$ cat src/rtl/decade_ctrl_pkg.sv
// Shared types and constants for the decade counter chain controller.
// Command opcodes, controller states and BCD digit helpers.
package decade_ctrl_pkg;

  typedef enum logic [1:0] {
    CMD_CLEAR       = 2'b00,
    CMD_LOAD_TARGET = 2'b01,
    CMD_START       = 2'b10,
    CMD_STOP        = 2'b11
  } cmd_op_t;

  typedef enum logic [1:0] {
    ST_IDLE = 2'b00,
    ST_RUN  = 2'b01,
    ST_DONE = 2'b10
  } state_t;

  typedef logic [3:0] bcd_digit_t;

  localparam bcd_digit_t BCD_MAX = 4'd9;

  function automatic logic is_bcd_digit(bcd_digit_t d);
    return d <= BCD_MAX;
  endfunction

endpackage

$ cat src/rtl/decade_digit.sv
// One registered BCD digit: clears, or increments 0..9 with wrap when inc is high.
// carry_out flags a digit sitting at 9 so the next digit can advance with it.
module decade_digit
  import decade_ctrl_pkg::*;
(
  input  logic       clk,
  input  logic       reset,
  input  logic       clr,
  input  logic       inc,
  output logic [3:0] q,
  output logic       carry_out
);

  // NOTE: sequential state uses non-blocking assignments only, so every
  // register samples the pre-edge values of its neighbours.
  always_ff @(posedge clk or posedge reset) begin
    if (reset) begin
      q <= '0;
    end else if (clr) begin
      q <= '0;
    end else if (inc) begin
      q <= (q == BCD_MAX) ? 4'd0 : q + 4'd1;
    end
  end

  assign carry_out = (q == BCD_MAX);

endmodule

$ cat src/rtl/decade_chain_ctrl.sv
// Command-driven sequencer for a chain of cascaded BCD digits with a prescaled
// tick, programmable terminal count, done pulse and optional auto-reload.
module decade_chain_ctrl
  import decade_ctrl_pkg::*;
#(
  parameter int DIGITS   = 2,
  parameter int PRESCALE = 1
) (
  input  logic                  clk,
  input  logic                  reset,
  input  logic                  cmd_valid,
  output logic                  cmd_ready,
  input  logic [1:0]            cmd_op,
  input  logic [4*DIGITS-1:0]   cmd_data,
  input  logic                  auto_reload,
  output logic [4*DIGITS-1:0]   count,
  output logic                  running,
  output logic                  done,
  output logic                  err
);

  localparam int W  = 4 * DIGITS;
  localparam int PW = (PRESCALE > 1) ? $clog2(PRESCALE) : 1;
  localparam logic [PW-1:0] PRESC_LAST   = PW'(PRESCALE - 1);
  localparam logic [W-1:0]  TARGET_RESET = {DIGITS{BCD_MAX}};

  state_t          state, state_next;
  logic [PW-1:0]   presc, presc_next;
  logic [W-1:0]    target, target_next;
  logic            err_next;
  logic            done_next;

  logic            accepted;
  cmd_op_t         op;
  logic            tick;
  logic            halt;
  logic            load_ok;
  logic            count_clr;
  logic            count_adv;
  logic            all_nines;

  logic [DIGITS-1:0] inc;
  logic [DIGITS-1:0] carry;

  // Digit chain: a digit advances only when every lower digit is at 9.
  for (genvar i = 0; i < DIGITS; i++) begin : g_digit
    if (i == 0) begin : g_lsd
      assign inc[i] = count_adv;
    end else begin : g_upper
      assign inc[i] = inc[i-1] && carry[i-1];
    end

    decade_digit u_digit (
      .clk       (clk),
      .reset     (reset),
      .clr       (count_clr),
      .inc       (inc[i]),
      .q         (count[4*i +: 4]),
      .carry_out (carry[i])
    );
  end

  assign all_nines = &carry;
  assign cmd_ready = (state != ST_DONE);
  assign running   = (state == ST_RUN);

  always_comb begin
    load_ok = 1'b1;
    for (int i = 0; i < DIGITS; i++) begin
      if (!is_bcd_digit(cmd_data[4*i +: 4])) load_ok = 1'b0;
    end
  end

  always_ff @(posedge clk or posedge reset) begin
    if (reset) begin
      state  <= ST_IDLE;
      presc  <= '0;
      target <= TARGET_RESET;
      err    <= 1'b0;
      done   <= 1'b0;
    end else begin
      state  <= state_next;
      presc  <= presc_next;
      target <= target_next;
      err    <= err_next;
      done   <= done_next;
    end
  end

  // NOTE: every output of this block gets a default before any branch, so no
  // path can leave a signal unassigned and infer a latch.
  always_comb begin
    state_next  = state;
    presc_next  = presc;
    target_next = target;
    err_next    = err;
    done_next   = 1'b0;
    count_clr   = 1'b0;
    count_adv   = 1'b0;

    accepted = cmd_valid && cmd_ready;
    op       = cmd_op_t'(cmd_op);
    tick     = (state == ST_RUN) && (presc == PRESC_LAST);
    halt     = accepted && ((op == CMD_CLEAR) || (op == CMD_STOP));

    unique case (state)
      ST_RUN: begin
        presc_next = tick ? '0 : presc + PW'(1);
        // Compare uses the registered target, so a same-cycle LOAD cannot affect it.
        if (tick && !halt) begin
          if (count == target) begin
            done_next = 1'b1;
            if (auto_reload) count_clr  = 1'b1;
            else             state_next = ST_DONE;
          end else begin
            count_adv = 1'b1;
            if (all_nines) count_clr = 1'b1;
          end
        end
      end
      ST_DONE: begin
        state_next = ST_IDLE;
        presc_next = '0;
      end
      default: begin
        presc_next = '0;
      end
    endcase

    if (accepted) begin
      unique case (op)
        CMD_CLEAR: begin
          count_clr  = 1'b1;
          count_adv  = 1'b0;
          presc_next = '0;
          err_next   = 1'b0;
          state_next = ST_IDLE;
        end
        CMD_LOAD_TARGET: begin
          if (load_ok) target_next = cmd_data;
          else         err_next    = 1'b1;
        end
        CMD_START: begin
          if (state == ST_IDLE) begin
            state_next = ST_RUN;
            presc_next = '0;
          end
        end
        CMD_STOP: begin
          if (state == ST_RUN) begin
            state_next = ST_IDLE;
            presc_next = '0;
          end
        end
        default: ;
      endcase
    end
  end

endmodule

$ cat config.mk
export PLATFORM = asap7
export DESIGN_NAME = decade_chain_ctrl
export DESIGN_NICKNAME = d
export VERILOG_FILES = /design/src/rtl/decade_ctrl_pkg.sv /design/src/rtl/decade_digit.sv /design/src/rtl/decade_chain_ctrl.sv
export SDC_FILE = /design/constraint.sdc
export NUM_CORES = 1
export LEC_CHECK = 0
export BUFFER_PORTS_ARGS = -buffer_cell BUFx4_ASAP7_75t_R
export CELL_PAD_IN_SITES_DETAIL_PLACEMENT = 0
export CELL_PAD_IN_SITES_GLOBAL_PLACEMENT = 1
export CORE_UTILIZATION = 25
export CORNER = BC
export CTS_CLUSTER_DIAMETER = 25
export DETAILED_ROUTE_END_ITERATION = 12
export PLACE_DENSITY = 0.59
export SLEW_MARGIN = 20
export SYNTH_ARGS = -nofsm -noshare
export SYNTH_HDL_FRONTEND = slang
export SYNTH_SLANG_ARGS = --single-unit
$ cat constraint.sdc
# times in ps, capacitances in fF
create_clock -name clk -period 185 [get_ports clk]
set_input_delay 9.25 -clock clk [delete_from_list [all_inputs] [get_ports clk]]
set_output_delay 9.25 -clock clk [all_outputs]
set_load 1 [all_outputs]
==> flow_metrics.py, run 1 <==
metrics = {
    "synthesis": {
        "synth_cells": 141,
        "ys_ff_latch": 20,
        "synthFlopType": "DFFASRHQNx1",
        "yosysUniqueCellTypes": 29,
        "ys_warn_count": 1,
        "avgSynthCellArea_um2": 0.140,
        "synthArstFlopShare": 1.00,
        "syn_area_um2": 19.7,
        "ys_seq_area_frac": 0.385,
    },
    "worst_setup_path": {
        "path_max_fanout": 7,
        "crit_required_ps": 211,
        "r2r_end": "g_digit[0].u_digit.q[2]",
        "endpoint_kind": "flip-flop",
        "cp_cell_sequence": "XNOR2x1 > AND4x2 > AO21x2 > OR5x1 > AND4x2",
        "critical_path.top_delay_family": "simple AND/OR/NAND/NOR gates",
        "cp-start-kind": "flip-flop",
        "r2r_start": "g_digit[0].u_digit.q[0]",
        "regToRegSetupSlack_ps": 0.8,
        "startpoint": "g_digit[0].u_digit.q[0]",
        "cpMostUsedCell": "AND4x2",
        "r2r_cells": 5,
        "arrival_ps": 210,
        "cp_slowest_cell": "DFFASRHQNx1",
        "cpPeakStageDelay_ps": 56,
        "path_buf_inv": 0,
        "critPathKind": "flip-flop to flip-flop",
        "cp_num_cells": 5,
        "endpoint": "g_digit[0].u_digit.q[2]",
    },
    "floorplanning": {
        "dieHeight_um": 10.9,
        "io_pins": 26,
        "fp.dieArea_um2": 118,
        "core-area_um2": 76.0,
        "die_w_um": 10.9,
        "start_util": 0.259,
        "fp-row-count": 32,
    },
    "timing": {
        "drv_slew": 0,
        "min_period_ps": 184,
        "holdWs_ps": 1.56,
        "hold_violations": 0,
        "rsz0062_at_grt": "true",
        "clock_skew_ps": 4.49,
        "fmaxAchievable_ghz": 5.43,
        "timing.final.crit_share": 0.995,
        "slew_headroom": 0.723,
        "setup_viol": 0,
        "worst_pin_slew_ps": 88.5,
    },
    "placed_design": {
        "io_buffer_count": 25,
        "gp_congestion": 0.533,
        "dp_hpwl_um": 313,
    },
    "clock_network": {
        "clk_pin_slew_ps": 29,
        "cts_sinks": 20,
        "cts_tree": "built",
        "root_buffer": "BUFx2",
        "cts_max_path_buffers": 2,
        "worstSkewPairLatency_ps": 36,
        "numCtsBuffers": 3,
        "htree_levels": 1,
    },
    "layout": {
        "num-nets-final": 237,
        "final_cell_mix": "BUFx3 (33), BUFx4 (25), DFFASRHQNx1 (20), TIEHIx1 (20), INVx1 (15)",
        "utilization": 0.366,
        "area_delta_synth_final_pct": 41.5,
        "final_common_cell": "BUFx3",
        "antennaDiodeCount": 0,
        "drive_above_1_share": 0.486,
        "fillers": 389,
    },
    "hold_path": {
        "min_path_type": "input pin to flip-flop",
    },
    "routing": {
        "drtAntennaViolNets": 0,
        "first_pass_iters": 2,
        "drt_wl_total_um": 387,
        "drc_errors": 0,
        "routedWlPerCell_um": 1.35,
        "drtIter0Drc": 46,
        "viasPerCell": 5.19,
        "vias": 1485,
    },
    "power_and_ir_drop": {
        "cellPowerDensity_mw_per_mm2": 21400,
        "finalPower_mw": 0.597,
        "p_leak_nw": 16.5,
        "ir_drop_mv": 4.66,
    },
    "run": {
        "drv_cap": 0,
    },
    "status": {
        "status": "finished clean",
    },
    "grt": {
        "grt_overflow_total": 0,
        "grt_max_degree": 17,
        "grt_use_total": 0.0422,
        "grt_first_pass_wirelength_um": 665,
        "grt_pass1_vias": 1427,
    },
}
final cells by class:
| class | instances | area, um^2 | share of cell area |
|---|---|---|---|
| Inverter | 15 | 0.656 | 0.0236 |
| Timing Repair Buffer | 70 | 6.46 | 0.232 |
| Clock buffer | 3 | 0.219 | 0.00785 |
| Sequential cell | 20 | 7.58 | 0.272 |
| Tap cell | 64 | 1.87 | 0.0670 |
| Tie cell | 20 | 0.875 | 0.0314 |
| Multi-Input combinational cell | 93 | 10.1 | 0.363 |
| Clock inverter | 1 | 0.0729 | 0.00262 |
worst register-to-register path, delay by kind of cell, from the launching register on:
| family | cells | stage delay (ps) |
|---|---|---|
| AND/OR/NAND/NOR | 3 | 75 |
| flip-flops | 1 | 56 |
| AO/OA/AOI/OAI | 1 | 24 |
| XOR/XNOR | 1 | 20 |
flip-flops by register name, summed over array words and instances (netlist names):
signal / cells
done: 1
err: 1
g_digit.u_digit.q: 8
state: 2
target: 8
report_power, final:
group	total (mW)	switching [mW]	internal (mW)
combinational	0.318	0.116	0.202
sequential	0.199	0.0300	0.169
clock	0.0795	0.0543	0.0252
routing by layer:
metal,wire [um],GRT usage,vias to the layer above
M7,0,0,-
M6,0,0,0
M5,11,0.0149,0
M4,21,0.0107,12
M3,176,0.0756,56
M2,177,0.106,806
M1,-,-,611
Yosys cell counts (4+ instances only):
library cell / count / area [um^2]
DFFASRHQNx1: 20 / 7.58
INVx1: 15 / 0.656
OA21x2: 13 / 1.33
NAND2x1: 12 / 1.05
AO21x1: 8 / 0.700
OR3x1: 8 / 0.700
AOI21x1: 6 / 0.700
AND4x1: 5 / 0.510
BUFx2: 5 / 0.365
BUFx6f: 5 / 0.729
XNOR2x1: 5 / 0.875
XNOR2x2: 5 / 0.802
AND2x2: 4 / 0.350
AND3x1: 4 / 0.350
AND4x2: 4 / 0.467
worst min-delay path by stage:
stage                startpoint   endpoint  depth (start not counted)
floorplan           cmd_data[4]  target[4]                          1
global placement    cmd_data[4]  target[4]                          2
detailed placement  cmd_data[4]  target[4]                          2
CTS                 cmd_data[4]  target[4]                          3
global route        cmd_data[4]  target[4]                          3
finish              cmd_data[4]  target[4]                          3
metrics by stage:
stage	cells	setup TNS, ps	instance area (um^2)	setup slack (ps)
floorplan	160	-12.2	20.5	-6.08
global placement	266	-9.43	26.2	-4.27
detailed placement	266	-10.3	26.2	-5.24
CTS	282	0	27.5	0.619
global route	286	-17.1	27.8	-2.99
finish	286	0	27.8	0.841
kinds of logic (layout without fill, tap and decap cells):
kind of cell,count (synthesis),count (layout),share of synthesized area
flops,20,20,0.385
xor+xnor,10,10,0.0852
buf+inv,27,89,0.0993
compound gates,37,37,0.208
other cells,1,20,0.00222
simple gates,46,46,0.220
repair_timing:
action                     CTS  global route
setup endpoints to repair    5             8
hold buffers                10             0
pin swaps                    7             2
resized for setup            2             0
hold endpoints to repair    17             0
setup buffers                2             4
(Power assumes the default switching activity.)
==> inputs of run 2 (changes only) <==
BUFFER_PORTS_ARGS = not set   (was -buffer_cell BUFx4_ASAP7_75t_R)
DONT_BUFFER_PORTS = 1   (was not set)
PLACE_DENSITY = 0.55   (was 0.59)
==> run 2 against run 1 <==
  * First-iteration DRC count fell by 54%
  * Final cell count did not move
  * Global-route usage rose by 0.38 points
  * Critical path type unchanged
  * Largest power group unchanged
==> flow_metrics.py, run 2 (same netlist as run 1, synthesis figures left out) <==
metrics = {
    "status": {
        "status": "finished clean",
    },
    "routing": {
        "drtIter0Drc": 21,
        "drtAntennaViolNets": 0,
        "drc_errors": 0,
        "route.m4.wl_um": 36,
        "viasPerCell": 5.42,
        "first_pass_iters": 2,
        "dr_wl_m3_um": 221,
        "drt_wl_total_um": 444,
        "routedWlPerCell_um": 1.55,
        "vias": 1550,
        "drt-m2-wl_um": 171,
    },
    "hold_path": {
        "min_path_type": "input pin to flip-flop",
        "holdPathStages": 3,
        "min_delay_worst_endpoint": "state[1]",
        "min_from": "cmd_op[1]",
    },
    "placed_design": {
        "post-place-ws_ps": -2.29,
        "io_buffer_count": 0,
        "dp_hpwl_um": 324,
        "placed_cell_area_um2": 23.4,
        "gp_congestion": 0.520,
        "dp_cells": 238,
    },
    "worst_setup_path": {
        "r2r_end": "g_digit[1].u_digit.q[3]",
        "arrival_ps": 217,
        "endpoint_kind": "flip-flop",
        "cp_cell_sequence": "XNOR2x2 > AND4x2 > BUFx6f > AND4x1 > NOR2x1 > AO32x1",
        "r2r_start": "target[7]",
        "cpPeakStageDelay_ps": 49,
        "crit_required_ps": 218,
        "cp_slowest_cell": "DFFASRHQNx1",
        "regToRegSetupSlack_ps": 0.4,
        "path_max_fanout": 6,
        "cp-start-kind": "flip-flop",
        "critical_path.top_delay_family": "simple AND/OR/NAND/NOR gates",
        "path_buf_inv": 1,
        "critPathKind": "flip-flop to flip-flop",
        "r2r_cells": 6,
    },
    "floorplanning": {
        "start_util": 0.259,
        "core-area_um2": 76.0,
        "io_pins": 26,
        "fp.dieArea_um2": 118,
        "fp-row-count": 32,
        "die_w_um": 10.9,
        "dieHeight_um": 10.9,
    },
    "power_and_ir_drop": {
        "finalPower_mw": 0.585,
        "cellPowerDensity_mw_per_mm2": 21600,
        "ir_drop_mv": 4.71,
        "p_comb_frac": 0.541,
        "seq_power_share": 0.338,
        "p_leak_nw": 15.5,
        "clock_power_share": 0.120,
        "p_int_mw": 0.387,
        "power_switching_mw": 0.198,
        "p_sw_frac": 0.338,
    },
    "layout": {
        "postLayoutCellArea_um2": 27.1,
        "area_delta_synth_final_pct": 37.9,
        "final_cell_mix": "BUFx2 (40), BUFx3 (32), DFFASRHQNx1 (20), TIEHIx1 (20), INVx1 (15)",
        "final_cells": 286,
        "fillers": 384,
        "num-nets-final": 238,
        "antennaDiodeCount": 0,
        "reg_top3": "g_digit.u_digit.q: 8 flops, target: 8 flops, state: 2 flops",
        "drive_above_1_share": 0.486,
        "final_common_cell": "BUFx2",
    },
    "clock_network": {
        "cts_sinks": 20,
        "numCtsBuffers": 3,
        "root_buffer": "BUFx2",
        "htree_levels": 1,
        "worstSkewPairLatency_ps": 34,
        "clk_pin_slew_ps": 24,
        "cts_max_path_buffers": 2,
        "cts_tree": "built",
    },
    "grt": {
        "grt_use_total": 0.0460,
        "grt_max_degree": 17,
        "grt_first_pass_wirelength_um": 718,
        "grt_pass1_vias": 1530,
        "grt_overflow_total": 0,
    },
    "timing": {
        "fin_ws_ps": 0.364,
        "hold_violations": 0,
        "min_period_ps": 185,
        "slew_headroom": 0.812,
        "clock_skew_ps": 2.70,
        "setup_viol": 0,
        "timing.final.crit_share": 0.998,
        "worst_pin_slew_ps": 60.3,
        "fmaxAchievable_ghz": 5.42,
        "rsz0062_at_grt": "true",
        "drv_slew": 0,
        "finalSetupTns_ps": 0,
    },
    "run": {
        "drv_cap": 0,
    },
}
==> run 2: cell types whose count changed in the layout (fill, tap and decap cells not counted) <==
cell   delta
BUFx4    -25
INVx3     -1
BUFx2    +27
OR2x4     +1
OR2x2     -1
BUFx3     -1
==> run 2: final cells by class <==
cell class / instances / area, um^2 / share of cell area
tap: 64 / 1.87 / 0.0688
sequential: 20 / 7.58 / 0.279
inverter: 15 / 0.656 / 0.0242
clock buffer: 3 / 0.219 / 0.00806
multi-input combinational: 93 / 10.1 / 0.374
tie: 20 / 0.875 / 0.0322
timing repair buffer: 71 / 5.79 / 0.213
==> run 2: per-layer routing <==
metal  vias up  global-route usage  share of wire
M5           0              0.0139          0.032
M6           0                   0              0
M1         613                   -              -
M7           -                   0              0
M2         846              0.0989           0.39
M3          76              0.0947           0.50
M4          15              0.0157          0.081
==> run 2: metrics by stage <==
step	util	hold WS, ps
2_1_floorplan	-	14.1
3_3_place_gp	0.307	14.2
3_5_place_dp	0.307	14.3
4_1_cts	0.350	0.146
5_1_grt	0.357	1.17
6_report	0.357	1.44
==> run 2: worst max path at each step <==
stage	start	endpoint	slack, ps	cells past startpoint
finish	target[7]	g_digit[1].u_digit.q[3]	0.4	6
global route	target[4]	g_digit[1].u_digit.q[3]	-5	6
CTS	target[6]	g_digit[1].u_digit.q[3]	0.4	6
detailed placement	g_digit[0].u_digit.q[3]	g_digit[0].u_digit.q[2]	-2	5
global placement	g_digit[0].u_digit.q[3]	g_digit[1].u_digit.q[2]	-3	5
floorplan	g_digit[1].u_digit.q[0]	g_digit[0].u_digit.q[2]	-6	6
==> run 2: timing repair <==
| action | 4_1_cts | 5_1_grt |
|---|---|---|
| gates resized for setup | 2 | 2 |
| hold buffers | 36 | 1 |
| endpoints found under the hold margin | 24 | 1 |
| setup buffers | 4 | 4 |
| pin swaps | 3 | 10 |
| cloned | 0 | 0 |
| endpoints found under the setup margin | 3 | 8 |
==> run 2: tightest hold or removal path, stage by stage <==
cell and delay [ps]:
AND4x1 21, OR3x1 13, AOI21x1 6
==> run 2: power by group through the flow <==
stage,clock (mW),sequential [mW],combinational [mW]
CTS,0.0717,0.198,0.309
finish,0.0704,0.198,0.317
floorplan,0,0.196,0.213
detailed placement,0,0.203,0.254
global placement,0,0.202,0.253
global route,0.0761,0.200,0.329
